<file path="src/rtl/matvec_engine_if.sv">
// Handshake and bus bundle for matvec_engine: start/mode, coefficient write
// port, x input stream, y result stream and status flags.
interface matvec_engine_if #(
  parameter int DATA_W = 8,
  parameter int COEF_W = 8,
  parameter int N      = 4,
  parameter int M      = 4
);
  localparam int ACC_W = DATA_W + COEF_W + $clog2(N);
  localparam int AW    = $clog2(M * N);
  localparam int RW    = $clog2(M);

  logic              start_in;
  logic              signed_mode;
  logic              coef_we;
  logic [AW-1:0]     coef_addr;
  logic [COEF_W-1:0] coef_data;
  logic              valid_input;
  logic [DATA_W-1:0] X_load;
  logic              x_ready;
  logic              y_valid;
  logic              y_ready;
  logic [ACC_W-1:0]  y_data;
  logic [RW-1:0]     y_row;
  logic              busy;
  logic              finish;

  // Driver side: the loader / consumer environment.
  modport master (
    output start_in, signed_mode, coef_we, coef_addr, coef_data,
           valid_input, X_load, y_ready,
    input  x_ready, y_valid, y_data, y_row, busy, finish
  );

  // Engine side.
  modport slave (
    input  start_in, signed_mode, coef_we, coef_addr, coef_data,
           valid_input, X_load, y_ready,
    output x_ready, y_valid, y_data, y_row, busy, finish
  );
endinterface

</file>
<file path="src/rtl/matvec_engine.sv">
// Matrix-vector multiply engine: y = A*x with an MxN coefficient store,
// one MAC per cycle, signed/unsigned operands and a valid/ready result
// stream. All outputs are registered.
module matvec_engine #(
  parameter int DATA_W = 8,
  parameter int COEF_W = 8,
  parameter int N      = 4,
  parameter int M      = 4
) (
  input  logic           clk,
  input  logic           rst,
  matvec_engine_if.slave bus
);
  localparam int ACC_W = DATA_W + COEF_W + $clog2(N);
  localparam int AW    = $clog2(M * N);
  localparam int CW    = $clog2(N);
  localparam int RW    = $clog2(M);

  typedef enum logic [2:0] {IDLE, LOAD_X, MAC, OUT, DONE} state_t;

  state_t            state_q;
  logic [CW-1:0]     col_q;
  logic [RW-1:0]     row_q;
  logic [ACC_W-1:0]  acc_q;
  logic              signed_q;
  logic [DATA_W-1:0] x_q    [N];
  logic [COEF_W-1:0] coef_q [M*N];

  logic              x_ready_q;
  logic              y_valid_q;
  logic [ACC_W-1:0]  y_data_q;
  logic [RW-1:0]     y_row_q;
  logic              busy_q;
  logic              finish_q;

  logic              coef_wr_en;
  logic [AW-1:0]     rd_idx;
  logic [DATA_W-1:0] x_cur;
  logic [COEF_W-1:0] c_cur;
  logic [ACC_W-1:0]  x_ext;
  logic [ACC_W-1:0]  c_ext;
  logic [ACC_W-1:0]  prod;
  logic [ACC_W-1:0]  acc_d;

  logic              last_col;
  logic              last_row;

  assign last_col = (col_q == CW'(N - 1));
  assign last_row = (row_q == RW'(M - 1));

  // Coefficients may only change while idle; addresses past M*N are dropped.
  assign coef_wr_en = (state_q == IDLE) && bus.coef_we &&
                      ({1'b0, bus.coef_addr} < (AW + 1)'(M * N));

  // Flattened coefficient address of A[row][col].
  assign rd_idx = AW'(row_q) * AW'(N) + AW'(col_q);
  assign x_cur  = x_q[col_q];
  assign c_cur  = coef_q[rd_idx];

  // Extend both operands to the accumulator width; the low ACC_W bits of the
  // product are then correct for both signed and unsigned operation.
  assign x_ext = signed_q ? {{(ACC_W - DATA_W){x_cur[DATA_W-1]}}, x_cur}
                          : {{(ACC_W - DATA_W){1'b0}}, x_cur};
  assign c_ext = signed_q ? {{(ACC_W - COEF_W){c_cur[COEF_W-1]}}, c_cur}
                          : {{(ACC_W - COEF_W){1'b0}}, c_cur};
  assign prod  = x_ext * c_ext;
  assign acc_d = acc_q + prod;

  // Coefficient store: persists across runs, cleared only by reset.
  always_ff @(posedge clk or negedge rst) begin
    if (!rst) begin
      for (int i = 0; i < M * N; i++) coef_q[i] <= '0;
    end else if (coef_wr_en) begin
      coef_q[bus.coef_addr] <= bus.coef_data;
    end
  end

  // Control FSM with datapath registers and registered outputs.
  always_ff @(posedge clk or negedge rst) begin
    if (!rst) begin
      state_q   <= IDLE;
      col_q     <= '0;
      row_q     <= '0;
      acc_q     <= '0;
      signed_q  <= 1'b0;
      for (int i = 0; i < N; i++) x_q[i] <= '0;
      x_ready_q <= 1'b0;
      y_valid_q <= 1'b0;
      y_data_q  <= '0;
      y_row_q   <= '0;
      busy_q    <= 1'b0;
      finish_q  <= 1'b0;
    end else begin
      case (state_q)
        IDLE: begin
          if (bus.start_in) begin
            signed_q  <= bus.signed_mode;
            col_q     <= '0;
            row_q     <= '0;
            x_ready_q <= 1'b1;
            busy_q    <= 1'b1;
            state_q   <= LOAD_X;
          end
        end
        LOAD_X: begin
          if (bus.valid_input && x_ready_q) begin
            x_q[col_q] <= bus.X_load;
            if (last_col) begin
              col_q     <= '0;
              acc_q     <= '0;
              x_ready_q <= 1'b0;
              state_q   <= MAC;
            end else begin
              col_q <= col_q + 1'b1;
            end
          end
        end
        MAC: begin
          acc_q <= acc_d;
          if (last_col) begin
            col_q     <= '0;
            y_valid_q <= 1'b1;
            y_data_q  <= acc_d;
            y_row_q   <= row_q;
            state_q   <= OUT;
          end else begin
            col_q <= col_q + 1'b1;
          end
        end
        OUT: begin
          // y_data/y_row are only reloaded on entry, so they hold under stall.
          if (bus.y_ready) begin
            y_valid_q <= 1'b0;
            if (last_row) begin
              finish_q <= 1'b1;
              state_q  <= DONE;
            end else begin
              row_q   <= row_q + 1'b1;
              col_q   <= '0;
              acc_q   <= '0;
              state_q <= MAC;
            end
          end
        end
        DONE: begin
          finish_q <= 1'b0;
          busy_q   <= 1'b0;
          state_q  <= IDLE;
        end
        default: begin
          state_q <= IDLE;
        end
      endcase
    end
  end

  assign bus.x_ready = x_ready_q;
  assign bus.y_valid = y_valid_q;
  assign bus.y_data  = y_data_q;
  assign bus.y_row   = y_row_q;
  assign bus.busy    = busy_q;
  assign bus.finish  = finish_q;

endmodule

</file>
<file path="src/flat_wrapper.sv">
// flat-port wrapper written by rule: the top's interface ports become plain ports
module matvec_engine_flat 
#(
  parameter int DATA_W = 8,
  parameter int COEF_W = 8,
  parameter int N      = 4,
  parameter int M      = 4
)
  (clk, rst, bus_start_in, bus_signed_mode, bus_coef_we, bus_coef_addr, bus_coef_data, bus_valid_input, bus_X_load, bus_y_ready, bus_x_ready, bus_y_valid, bus_y_data, bus_y_row, bus_busy, bus_finish);
  matvec_engine_if #(.DATA_W(DATA_W), .COEF_W(COEF_W), .N(N), .M(M)) bus_i ();
  input  logic clk;
  input  logic rst;
  input wire logic [$bits(bus_i.start_in)-1:0] bus_start_in;
  input wire logic [$bits(bus_i.signed_mode)-1:0] bus_signed_mode;
  input wire logic [$bits(bus_i.coef_we)-1:0] bus_coef_we;
  input wire logic [$bits(bus_i.coef_addr)-1:0] bus_coef_addr;
  input wire logic [$bits(bus_i.coef_data)-1:0] bus_coef_data;
  input wire logic [$bits(bus_i.valid_input)-1:0] bus_valid_input;
  input wire logic [$bits(bus_i.X_load)-1:0] bus_X_load;
  input wire logic [$bits(bus_i.y_ready)-1:0] bus_y_ready;
  output wire logic [$bits(bus_i.x_ready)-1:0] bus_x_ready;
  output wire logic [$bits(bus_i.y_valid)-1:0] bus_y_valid;
  output wire logic [$bits(bus_i.y_data)-1:0] bus_y_data;
  output wire logic [$bits(bus_i.y_row)-1:0] bus_y_row;
  output wire logic [$bits(bus_i.busy)-1:0] bus_busy;
  output wire logic [$bits(bus_i.finish)-1:0] bus_finish;
  assign bus_i.start_in = bus_start_in;
  assign bus_i.signed_mode = bus_signed_mode;
  assign bus_i.coef_we = bus_coef_we;
  assign bus_i.coef_addr = bus_coef_addr;
  assign bus_i.coef_data = bus_coef_data;
  assign bus_i.valid_input = bus_valid_input;
  assign bus_i.X_load = bus_X_load;
  assign bus_i.y_ready = bus_y_ready;
  assign bus_x_ready = bus_i.x_ready;
  assign bus_y_valid = bus_i.y_valid;
  assign bus_y_data = bus_i.y_data;
  assign bus_y_row = bus_i.y_row;
  assign bus_busy = bus_i.busy;
  assign bus_finish = bus_i.finish;
  matvec_engine #(.DATA_W(DATA_W), .COEF_W(COEF_W), .N(N), .M(M)) u_core (.clk(clk), .rst(rst), .bus(bus_i));
endmodule
</file>
<file path="config.mk">
export PLATFORM = ihp-sg13g2
export DESIGN_NAME = matvec_engine_flat
export DESIGN_NICKNAME = d
export VERILOG_FILES = /design/src/rtl/matvec_engine_if.sv /design/src/rtl/matvec_engine.sv /design/src/flat_wrapper.sv
export SDC_FILE = /design/constraint.sdc
export NUM_CORES = 1
export LEC_CHECK = 0
export BUFFER_PORTS_ARGS = -buffer_cell sg13g2_buf_1
export CORE_MARGIN = 18
export CORE_UTILIZATION = 47
export CTS_BUF_LIST = sg13g2_buf_4 sg13g2_buf_8
export DETAILED_ROUTE_END_ITERATION = 16
export PLACE_DENSITY = 0.75
export SYNTH_ARGS = -nofsm -noshare
export SYNTH_HDL_FRONTEND = slang
export SYNTH_SLANG_ARGS = --single-unit
</file>
<file path="constraint.sdc">
create_clock -name clk -period 4.9 [get_ports clk]
set_input_delay 0.245 -clock clk [delete_from_list [all_inputs] [get_ports clk]]
set_output_delay 0.245 -clock clk [all_outputs]
set_load 0.1 [all_outputs]
</file>
# Yosys cells after proc, flatten, opt, wreduce, memory -nomap -nowiden

Cells that the tools add are included.

Flip-flop bits (word level): 210
Bits of input ports: 27
Logic and storage cells: 126

Add/sub/neg operators: 4
Multipliers: 1
$lt $le $gt $ge: 5
Eq/ne operators: 13
Muxes and demuxes: 46
Bitwise operators: 3
Reduce and logical (&&, ||, !) cells: 23

Operators with widths:

| cell                 | count |
|---|---|
| $bwmux W128          | 1 |
| $mux W18             | 6 |
| $pmux W18 S3         | 1 |
| $mux W8              | 6 |
| $bmux W8 S4          | 1 |
| $bwmux W32           | 1 |
| $demux W8 S4         | 1 |
| $add A18 B18 Y18     | 1 |
| $mul A18 B18 Y18     | 1 |
| $mux W3              | 6 |
| $bmux W8 S2          | 1 |
| $demux W8 S2         | 1 |
| $reduce_and A5 Y1    | 3 |
| $mux W2              | 7 |
| $pmux W3 S4          | 1 |
| $ge A5 B5 Y1 const B | 2 |
| $not A4 Y5           | 2 |
| $reduce_bool A2 Y1   | 5 |
| $ne A2 B1 Y1 const B | 4 |
| $pmux W1 S2          | 4 |
| $pmux W2 S4          | 1 |
| $reduce_and A2 Y1    | 4 |
| $reduce_and A4 Y1    | 2 |
| $mux W1              | 7 |
| other kinds (17)     | 26 |

# Longest topological paths before layout

Gate-level depths: netlist of the first run.

Depth in word-level cells: 9
Mapped depth: 32

# Worst setup path after synthesis of the first run

OpenSTA, ideal clock, no wires.

Kind: reg2reg
Start: register u_core.col_q[0]
End: register u_core.y_data_q[17] (netlist: u_core.bus.y_data[17])
Data arrival time: 3.509 ns
Required time: 4.768 ns
Path slack: 1.259 ns
Cell stages (with the launch flop): 30
Buffers on the path: 5
Clock period less this slack: 3.641 ns
Cell sequence: dfrbpq_1 > buf_16 > buf_16 > mux2_1 > o21ai_1 > buf_4 > or3_1 > buf_8 > a221oi_1 > nor3_2 > xor2_1 > o21ai_1 > a221oi_1 > xor2_1 > xnor2_1 > xnor2_1 > o21ai_1 > nand4_1 > and3_2 > a21oi_2 > a21oi_2 > o21ai_1 > buf_4 > a21oi_2 > o21ai_1 > a21oi_2 > o21ai_1 > a21oi_2 > xnor2_1 > o21ai_1

Longest elaborated chain between the ends: 8
Elaborated cells between the ends (all ways): 15
Classes of those cells: 2 x add/sub; 1 x mul; 1 x eq/ne; 8 x mux; 2 x bitwise; 1 x reduce/logical

RTL lines:

| item                                       | RTL line             | source |
|---|---|---|
| from (decl)                                | matvec_engine.sv:22  | `logic [CW-1:0] col_q;` |
| from (signal assigned)                     | matvec_engine.sv:114 | `col_q <= col_q + 1'b1;` |
| from (signal assigned)                     | matvec_engine.sv:127 | `col_q <= col_q + 1'b1;` |
| $add A4 B2 Y4                              | matvec_engine.sv:56  | `assign rd_idx = AW'(row_q) * AW'(N) + AW'(col_q);` |
| $not A4 Y5 (not written as such)           | matvec_engine.sv:58  | `assign c_cur = coef_q[rd_idx];` |
| $bmux W8 S4                                | matvec_engine.sv:58  |  |
| $mux W8 (not written as such) (2 in a row) | matvec_engine.sv:58  |  |
| $mux W18                                   | matvec_engine.sv:64  | `assign c_ext = signed_q ? {{(ACC_W - COEF_W){c_cur[COEF_W-1]}}, c_cur}` |
| $mul A18 B18 Y18                           | matvec_engine.sv:66  | `assign prod = x_ext * c_ext;` |
| $add A18 B18 Y18                           | matvec_engine.sv:67  | `assign acc_d = acc_q + prod;` |
| to (signal assigned)                       | matvec_engine.sv:89  | `y_data_q <= '0;` |
| to (signal assigned)                       | matvec_engine.sv:123 | `y_data_q <= acc_d;` |
| to (decl)                                  | matvec_engine.sv:31  | `logic [ACC_W-1:0] y_data_q;` |

Several ways; a longest one is shown, not always the timed one. The select of a mux whose other input is x is not followed.
A chain may end at the register's enable or synchronous reset.

# Worst setup path after layout of the first run

Start: register u_core.col_q[0]
End: register u_core.acc_q[17]

Longest elaborated chain between the ends: 9
Elaborated cells between the ends (all ways): 17
Classes of those cells: 2 x add/sub; 1 x mul; 2 x eq/ne; 9 x mux; 2 x bitwise; 1 x reduce/logical

RTL lines:

| item                                       | RTL line             | source |
|---|---|---|
| $add A4 B2 Y4                              | matvec_engine.sv:56  |  |
| $not A4 Y5 (not written as such)           | matvec_engine.sv:58  |  |
| $bmux W8 S4                                | matvec_engine.sv:58  |  |
| $mux W8 (not written as such) (2 in a row) | matvec_engine.sv:58  |  |
| $mux W18                                   | matvec_engine.sv:64  |  |
| $mul A18 B18 Y18                           | matvec_engine.sv:66  |  |
| $add A18 B18 Y18                           | matvec_engine.sv:67  |  |
| $pmux W18 S3                               | matvec_engine.sv:94  | `case (state_q)` |
| to (signal assigned)                       | matvec_engine.sv:84  | `acc_q <= '0;` |
| to (signal assigned)                       | matvec_engine.sv:110 | `acc_q <= '0;` |
| to (signal assigned)                       | matvec_engine.sv:119 | `acc_q <= acc_d;` |
| to (decl)                                  | matvec_engine.sv:24  | `logic [ACC_W-1:0] acc_q;` |

Several ways; a longest one is shown, not always the timed one. The select of a mux whose other input is x is not followed.

==> key figures, run 1 <==
Outcome
  – Status: finished clean

Global routing
  – First-pass GRT wire length: ~84000 um
  – Initial antenna violation count: 0
  – Gr usage total: under 10%
  – Vias in the first global route: 12800
  – Largest net degree at the start of global routing: 9
  – GRT overflow: 0

Detailed routing
  – Vias: around 13000
  – DRC viols: 0
  – DRT Pass-1 Iters: 5
  – Initial DRC count: 847
  – ANT nets after route: 0
  – Metal2 WL: around 28000 um
  – Detailed-route vias per instance: slightly below 7
  – WL Metal4: 2390 um
  – DRT Wirelength: ~54000 um
  – DR WL/cell: roughly 29 um
  – WL Metal3: between 20000 and 25000 um

Final layout
  – Share of cells above drive strength 1: about 3.7%
  – Nets: ~1900
  – Commonest cells after routing, fill and taps aside: dfrbpq_1, buf_1, nand2_1, mux2_1, o21ai_1
  – Most common cell after layout, fill and taps aside: dfrbpq_1
  – N_diodes: 0
  – Area Growth Syn to Fin: 1.36%

Die
  – I/O pin count: slightly above 50
  – Taps Inserted: 0
  – Number of cell rows: between 60 and 70
  – Die Ht: roughly 280 um
  – Die Span X: between 200 and 300 um
  – Full die area: about 0.08 sq mm
  – Core Area: between 0.06 and 0.07 sq mm
  – Starting Density: a little under half

Setup path
  – Crit Path Category: reg2reg
  – Crit path max-delay family: simple AND/OR/NAND/NOR gates
  – Peak fanout along the critical path: 8
  – Setup crit start: u_core.col_q[0]$_DFFE_PN0P_
  – Reg-to-reg critical path startpoint: u_core.col_q[0]$_DFFE_PN0P_
  – Crit path top cell by count: a21oi_2
  – Startpoint type of the worst setup path: register
  – CP Capture Type: register
  – CP max-delay cell: dfrbpq_1
  – WP buf/inv: 4
  – CP required: 5.04 ns
  – R2R setup slack: about 0.38 ns
  – Delay of the slowest cell on the worst path: around 0.24 ns
  – CP arrival: roughly 4.7 ns

Synthesis
  – #FFs+latches synth: 210
  – Seq/Total Area, Yosys: 35.9%
  – Post-Synthesis Cells: approximately 1800
  – Syn nets: 1835
  – Synth top area share: a little over a third
  – Mean Syn Cell Area: ~16 sq um
  – Leading area contributor after synthesis: dfrbpq_1
  – Synth top area cells: dfrbpq_1, mux2_1, xnor2_1
  – Synth Cell Area: approximately 0.029 sq mm
  – Synth warnings: 1
  – Netlist cell types: 40

Job
  – Max_cap viols: 0

Min path
  – Worst hold path startpoint: bus_signed_mode
  – Hold Crit Class: in2reg

Timing
  – Final Setup Violations: 0
  – Clock skew: 0.0127 ns
  – Final hold violations: 0
  – Slew at the pin with the worst max-slew slack: 1.11 ns
  – Minimum clock period: between 4 and 5 ns
  – Max-fanout violation count: 0
  – Final worst path period share: 92.3%
  – Setup TNS: 0 ns
  – Final Max Tran Viols: 0
  – Slew headroom: between 50% and 60%
  – F_max: roughly 220 MHz

Clocking
  – CTS tree: built
  – CTS Buf Count: 32
  – Cts-stage hold buffer count: 0
  – CTS clock-pin slew for the worst setup and hold paths: 0.04 ns
  – Clock buffer depth: 3
  – Root Driver: buf_8
  – H-tree levels: 2
  – Num Clock Sinks: 210
  – Clock Latency Late Sink: 0.28 ns

Place
  – Gpl congestion: roughly 0.48
  – HPWL Detailed: between 40000 and 50000 um
  – Number of I/O port buffers: 50
cell usage after synthesis (all sizes together):
library cell and number:
or4 11, dfrbpq 210, nor4 18, nand2 185
mux4 39, a21oi 90, nand4 17, xnor2 155
a221oi 21, nor2 157, a21o 23, nand3 25
and3 8, xor2 49, mux2 183, inv 50
nor3 29, nand2b 41, nor2b 19, a22oi 29
and4 5, o21ai 175, and2 39, or3 12
nand3b 3, buf 194, or2 21
cell type report:
class                      instances  area, sq um
fill                            3457        31500
clock inverter                     2         18.1
clock buffer                      33          778
multi-input combinational       1354        16200
timing repair buffer             202         1500
inverter                          50          279
sequential                       210        10300
metrics by stage:
step	util (%)	instances	hold WS [ns]	setup WS, ns	instance area (sq um)
floorplan	-	1808	0.263	1.26	28600
global placement	46.5	1802	0.269	0.421	28100
detailed placement	46.5	1802	0.276	0.282	28100
CTS	47.8	1837	0.150	0.283	28900
global route	48.0	1851	0.149	-0.0165	29000
finish	48.0	1851	0.167	0.379	29000
registers in the layout, summed over array words and instances (netlist names):
register,flops
u_core.state_q,3
u_core.bus.x_ready,1
u_core.bus.busy,1
u_core.bus.finish,1
u_core.row_q,2
u_core.bus.y_row,2
u_core.bus.y_data,18
u_core.x_q,32
u_core.coef_q,128
u_core.bus.y_valid,1
u_core.signed_q,1
u_core.acc_q,18
u_core.col_q,2
timing repair:
item	CTS	global route
hold endpoints to repair	0	0
resized for setup	0	1
setup buffers	0	14
endpoints found under the setup margin	0	4
path summary, 6_finish.rpt:
path	end	depth (start not counted)
worst max-delay path	u_core.acc_q[17]$_DFFE_PN0P_	28
worst min-delay path	u_core.signed_q$_DFFE_PN0P_	2
worst max register to register	u_core.acc_q[17]$_DFFE_PN0P_	28
worst min register to register	u_core.bus.y_data[12]$_DFFE_PN0P_	2
max in group asynchronous	u_core.coef_q[71]$_DFFE_PN0P_	6
min in group asynchronous	u_core.coef_q[126]$_DFFE_PN0P_	1
logic make-up (layout without fill, tap and decap cells):
group | after synthesis | after routing | share of synthesized area [%]
simple gates | 590 | 590 | 17.6
compound gates | 338 | 338 | 11.7
buf+inv | 244 | 287 | 7.62
mux | 222 | 222 | 16.8
flops | 210 | 210 | 35.9
xor+xnor | 204 | 204 | 10.3
layer usage:
| metal | vias to the layer above | part of all wire, % | global-route usage [%] |
|---|---|---|---|
| Metal4 | 15 | 4.4 | 0.350 |
| Metal1 | 6461 | - | - |
| Metal2 | 5897 | 51 | 21.2 |
| Metal5 | - | 0.12 | 0 |
| Metal3 | 418 | 44 | 13.8 |
Power of run 1 is left out: the tool's default activity adds up to more than one toggle a clock period on the data nets, which glitch-free logic cannot reach.
==> inputs of run 2 (changes only) <==
CELL_PAD_IN_SITES_DETAIL_PLACEMENT = 0   (was unset)
CELL_PAD_IN_SITES_GLOBAL_PLACEMENT = 1   (was unset)
CORE_UTILIZATION = 50   (was 47)
GPL_TIMING_DRIVEN = 0   (was unset)
PLACE_DENSITY = 0.92   (was 0.75)
==> run 2 against run 1 <==
  * Wire length is 12% higher
  * Highest routed layer unchanged
  * Via count increased by 7.0%
  * Clock skew up 0.011 ns
==> key figures, run 2 (synthesis gave the netlist of run 1 again) <==
Outcome
  – Status: finished clean (unchanged)

Timing
  – Setup TNS: 0 ns (unchanged)
  – Final Max Tran Viols: 0 (unchanged)
  – F_max: 218 MHz (was 221 MHz)
  – Minimum clock period: 4.59 ns (was 4.52 ns)
  – Final worst path period share: 93.7% (was 92.3%)
  – Clock skew: 0.0233 ns (was 0.0127 ns)
  – Final Setup Violations: 0 (unchanged)
  – Slew at the pin with the worst max-slew slack: 0.427 ns (was 1.11 ns)
  – Max-fanout violation count: 0 (unchanged)
  – Smallest hold slack: 0.154 ns (was 0.167 ns)
  – Slew headroom: 83.0% (was 55.7%)
  – Final hold violations: 0 (unchanged)

Clocking
  – Clock buffer depth: 3 (unchanged)
  – CTS clock-pin slew for the worst setup and hold paths: 0.04 ns (about the same)
  – H-tree levels: 2 (unchanged)
  – Root Driver: buf_8 (unchanged)
  – CTS Buf Count: 32 (unchanged)
  – Clock Latency Late Sink: 0.29 ns (was 0.28 ns)
  – CTS tree: built (unchanged)
  – Num Clock Sinks: 210 (unchanged)

Global routing
  – Largest net degree at the start of global routing: 9 (unchanged)
  – Gr usage total: 10.2% (was 8.64%)
  – Vias in the first global route: 13600 (was 12800)
  – GRT overflow: 0 (unchanged)
  – Initial antenna violation count: 0 (unchanged)
  – First-pass GRT wire length: 93400 um (was 84300 um)

Die
  – Number of cell rows: 63 (was 65)
  – Core Area: 0.0569 sq mm (was 0.0605 sq mm)
  – I/O pin count: 51 (unchanged)
  – Full die area: 0.0758 sq mm (was 0.0800 sq mm)
  – Die Span X: 275 um (was 283 um)
  – Taps Inserted: 0 (unchanged)
  – Starting Density: 50.3% (was 47.3%)
  – Die Ht: 275 um (was 283 um)

Detailed routing
  – Initial DRC count: 828 (was 847)
  – DRC viols: 0 (unchanged)
  – DRT Pass-1 Iters: 5 (unchanged)
  – ANT nets after route: 0 (unchanged)
  – Detailed-route vias per instance: 6.80 (was 6.91)
  – Vias: 13700 (was 12800)
  – DRT Wirelength: 60600 um (was 53900 um)
  – DR WL/cell: 30.1 um (was 29.1 um)

Setup path
  – CP Capture Type: register (unchanged)
  – Peak fanout along the critical path: 8 (unchanged)
  – CP required: 5.04 ns (about the same)
  – Delay of the slowest cell on the worst path: 0.27 ns (was 0.24 ns)
  – CP arrival: 4.73 ns (was 4.66 ns)
  – Startpoint type of the worst setup path: register (unchanged)
  – CP max-delay cell: mux4_1 (was dfrbpq_1)
  – Crit Path Category: reg2reg (unchanged)
  – Crit path top cell by count: xnor2_1 (was a21oi_2)

Place
  – Placed cells: 1955 (was 1802)
  – Gpl congestion: 0.480 (was 0.476)
  – Area after DPL: 0.0297 sq mm (was 0.0281 sq mm)
  – Number of I/O port buffers: 39 (was 50)
  – HPWL Detailed: 47600 um (was 42700 um)

Job
  – Max_cap viols: 0 (unchanged)

Final layout
  – Biggest register: u_core.coef_q (unchanged)
  – Max FFs per register: 128 (unchanged)
  – N_diodes: 0 (unchanged)
  – Commonest cells after routing, fill and taps aside: buf_1, dfrbpq_1, mux2_1 (was dfrbpq_1, buf_1, nand2_1, mux2_1, o21ai_1)
  – Storage element area: 0.0103 sq mm (about the same)
  – Most common cell after layout, fill and taps aside: buf_1 (was dfrbpq_1)
  – Filler cells: 3147 (was 3457)
  – Nets: 2039 (was 1877)
  – Design area: 0.0309 sq mm (was 0.0290 sq mm)
  – Share of cells above drive strength 1: 8.10% (was 3.73%)
  – Largest regs: u_core.coef_q: 128 flops, u_core.x_q: 32 flops (unchanged)
  – Non-Filler Instances: 2013 (was 1851)
  – Multi-input logic area: 0.0162 sq mm (about the same)
  – Area Growth Syn to Fin: 7.82% (was 1.36%)

Min path
  – Hold Crit Class: in2reg (unchanged)
## run 2: changes by cell type in the layout (fill, tap and decap cells not counted), sizes merged
cell,previous run,this run
buf,235,397
## run 2: metal layers
layer	vias to the layer above	share of wire (%)	wire, um	GRT usage, %
Metal1	6788	-	-	-
Metal2	6445	52	31600	25.8
Metal3	451	42	25600	15.7
Metal4	7	5.4	3250	0.549
Metal5	-	0.12	71	0
## run 2: layout make-up
cell class	count	area share, %
clock buffer	33	2.52
clock inverter	2	0.0529
multi-input combinational	1354	52.5
sequential	210	33.3
inverter	50	0.922
buffer	194	6.21
timing repair buffer	170	4.43
## run 2: per-stage QoR
step,setup slack (ns),util (%)
after global placement,-0.337,50.8
after global routing,-0.0330,54.2
after floorplan,1.26,-
after CTS,0.0128,53.8
after detailed placement,-0.965,52.2
final,0.308,54.2
## run 2: final timing paths
path | from | to | slack [ns] | depth (start not counted)
max | u_core.row_q[1]$_DFFE_PN0P_ | u_core.acc_q[17]$_DFFE_PN0P_ | 0.31 | 34
min | bus_X_load[3] | u_core.x_q[11]$_DFFE_PN0P_ | 0.15 | 3
min reg2reg | u_core.bus.y_data[6]$_DFFE_PN0P_ | u_core.bus.y_data[6]$_DFFE_PN0P_ | 0.28 | 2
max reg2reg | u_core.row_q[1]$_DFFE_PN0P_ | u_core.acc_q[17]$_DFFE_PN0P_ | 0.31 | 34
min in group asynchronous | rst | u_core.state_q[0]$_DFFE_PN0P_ | 0.62 | 3
max in group asynchronous | rst | u_core.coef_q[9]$_DFFE_PN0P_ | 3.47 | 6
## run 2: timing repair
item,4_1_cts,5_1_grt
pin swaps,5,28
setup endpoints to repair,14,6
hold buffers,0,0
setup buffers,6,17
gates resized for setup,22,29
## run 2: critical path: cells and delay by family, from the launching register on
| family | cells | cell delay [ns] |
|---|---|---|
| AO/OA/AOI/OAI | 10 | 1.11 |
| XOR/XNOR | 7 | 0.98 |
| buffers and inverters | 10 | 1.14 |
| flip-flops | 1 | 0.17 |
| multiplexers | 2 | 0.51 |
| AND/OR/NAND/NOR | 5 | 0.53 |
Power of run 2 is left out for the same reason.
==> inputs of run 3 (changes only) <==
--- a/config.mk
+++ b/config.mk
@@ -14,3 +14,2 @@
 export DETAILED_ROUTE_END_ITERATION = 16
-export GPL_TIMING_DRIVEN = 0
 export PLACE_DENSITY = 0.92
==> constraint.sdc (replaced) <==
create_clock -name clk -period 4.9 [get_ports clk]
set_input_delay 0.735 -clock clk [delete_from_list [all_inputs] [get_ports clk]]
set_output_delay 0.735 -clock clk [all_outputs]
set_load 0.1 [all_outputs]
==> run 3 against run 2 <==
  * Sequential cell count unchanged
  * Via count decreased by 5.6%
  * Highest routed layer unchanged
  * Register-to-register slack about the same
  * Global-route usage decreased by 0.95 points
  * Critical path depth decreased by 6
  * Hold slack improved by 0.13 ns
==> key figures, run 3 (synthesis gave the netlist of run 1 again) <==
Outcome
  – Status: finished clean (unchanged)

Detailed routing
  – Detailed-route vias per instance: 6.95 (was 6.80)
  – DRC viols: 0 (unchanged)
  – ANT nets after route: 0 (unchanged)
  – DRT Wirelength: 55400 um (was 60600 um)
  – Vias: 12900 (was 13700)
  – DRT Pass-1 Iters: 5 (unchanged)
  – DR WL/cell: 29.8 um (was 30.1 um)
  – Initial DRC count: 881 (was 828)

Clocking
  – Root Driver: buf_8 (unchanged)
  – Clock Latency Late Sink: 0.29 ns (about the same)
  – Cts-stage hold buffer count: 0 (unchanged)
  – Num Clock Sinks: 210 (unchanged)
  – CTS Buf Count: 32 (unchanged)
  – Clock buffer depth: 3 (unchanged)
  – CTS tree: built (unchanged)
  – CTS clock-pin slew for the worst setup and hold paths: 0.03 ns (was 0.04 ns)
  – H-tree levels: 2 (unchanged)

Timing
  – Minimum clock period: 4.60 ns (was 4.59 ns)
  – Final worst path period share: 93.9% (was 93.7%)
  – Clock skew: 0.0214 ns (was 0.0233 ns)
  – Final Max Tran Viols: 0 (unchanged)
  – Smallest hold slack: 0.281 ns (was 0.154 ns)
  – Slew at the pin with the worst max-slew slack: 1.06 ns (was 0.427 ns)
  – Final Setup Violations: 0 (unchanged)
  – F_max: 217 MHz (was 218 MHz)
  – Max-fanout violation count: 0 (unchanged)
  – Slew headroom: 57.6% (was 83.0%)
  – Final hold violations: 0 (unchanged)

Setup path
  – CP Capture Type: register (unchanged)
  – WP buf/inv: 4 (was 10)
  – CP required: 5.05 ns (was 5.04 ns)
  – Crit path top cell by count: o21ai_1 (was xnor2_1)
  – CP max-delay cell: mux4_1 (unchanged)
  – Peak fanout along the critical path: 8 (unchanged)
  – Crit Path Category: reg2reg (unchanged)
  – Crit path max-delay family: compound AO/OA/AOI/OAI gates (was buffers and inverters)
  – Startpoint type of the worst setup path: register (unchanged)
  – CP arrival: 4.75 ns (was 4.73 ns)
  – Delay of the slowest cell on the worst path: 0.31 ns (was 0.27 ns)

Global routing
  – Gr usage total: 9.27% (was 10.2%)
  – Vias in the first global route: 12800 (was 13600)
  – GRT overflow: 0 (unchanged)
  – Initial antenna violation count: 0 (unchanged)
  – Largest net degree at the start of global routing: 9 (unchanged)
  – First-pass GRT wire length: 85700 um (was 93400 um)

Final layout
  – Most common cell after layout, fill and taps aside: dfrbpq_1 (was buf_1)
  – Post-layout util: 51.1% (was 54.2%)
  – Share of cells above drive strength 1: 3.60% (was 8.10%)
  – Area Growth Syn to Fin: 1.55% (was 7.82%)
  – Largest regs: u_core.coef_q: 128 flops, u_core.x_q: 32 flops (unchanged)
  – Max FFs per register: 128 (unchanged)
  – Non-Filler Instances: 1861 (was 2013)
  – Design area: 0.0291 sq mm (was 0.0309 sq mm)
  – N_diodes: 0 (unchanged)
  – Nets: 1887 (was 2039)
  – Commonest cells after routing, fill and taps aside: dfrbpq_1, buf_1, nand2_1, mux2_1, o21ai_1 (was buf_1, dfrbpq_1, mux2_1)
  – Biggest register: u_core.coef_q (unchanged)

Die
  – I/O pin count: 51 (unchanged)
  – Starting Density: 50.3% (unchanged)
  – Number of cell rows: 63 (unchanged)
  – Full die area: 0.0758 sq mm (unchanged)
  – Die Ht: 275 um (unchanged)
  – Die Span X: 275 um (unchanged)
  – Taps Inserted: 0 (unchanged)
  – Core Area: 0.0569 sq mm (unchanged)

Place
  – Area after DPL: 0.0282 sq mm (was 0.0297 sq mm)
  – Number of I/O port buffers: 50 (was 39)
  – HPWL Detailed: 43500 um (was 47600 um)
  – Placed cells: 1810 (was 1955)
  – Gpl congestion: 0.505 (was 0.480)

Job
  – Max_cap viols: 0 (unchanged)

Min path
  – Hold Crit Class: reg2reg (was in2reg)
==> run 3: tightest hold or removal path: cells and delay by family, from the launching register on <==
kind	cells	cell delay (ns)
compound gates	1	0.04
flops	1	0.18
simple gates	1	0.04
==> run 3: layout make-up <==
type                    count  area, sq um
repair buffers            212         1550
clock buffers              33          778
fillers                  3166        27800
inverters                  50          279
clock inverters             2         18.1
flip-flops and latches    210        10300
multi-input cells        1354        16200
==> run 3: path summary, 6_finish.rpt <==
kind	startpoint	depth (start not counted)	endpoint	slack, ns
setup / recovery	u_core.col_q[0]$_DFFE_PN0P_	28	u_core.acc_q[17]$_DFFE_PN0P_	0.30
hold reg to reg	u_core.bus.y_data[9]$_DFFE_PN0P_	2	u_core.bus.y_data[9]$_DFFE_PN0P_	0.28
setup reg to reg	u_core.col_q[0]$_DFFE_PN0P_	28	u_core.acc_q[17]$_DFFE_PN0P_	0.30
hold / removal	u_core.bus.y_data[9]$_DFFE_PN0P_	2	u_core.bus.y_data[9]$_DFFE_PN0P_	0.28
min in group asynchronous	rst	2	u_core.coef_q[113]$_DFFE_PN0P_	0.86
max in group asynchronous	rst	6	u_core.coef_q[101]$_DFFE_PN0P_	2.88
==> run 3: timing repair <==
action / 4_1_cts / 5_1_grt
resized for setup: 0 / 2
setup endpoints to repair: 0 / 4
setup buffers: 0 / 16
==> run 3: stage by stage <==
step | setup WS, ns | setup TNS (ns)
floorplan | 1.26 | 0
global placement | 0.427 | 0
detailed placement | 0.327 | 0
CTS | 0.282 | 0
global route | -0.00198 | -0.00198
finish | 0.298 | 0
==> run 3: metal layers <==
metal	vias up	global-route usage, %	wire [um]
Metal1	6476	-	-
Metal2	6037	23.4	28800
Metal3	405	14.3	23600
Metal4	8	0.300	2970
Metal5	-	0	52
Power of run 3 is left out for the same reason.
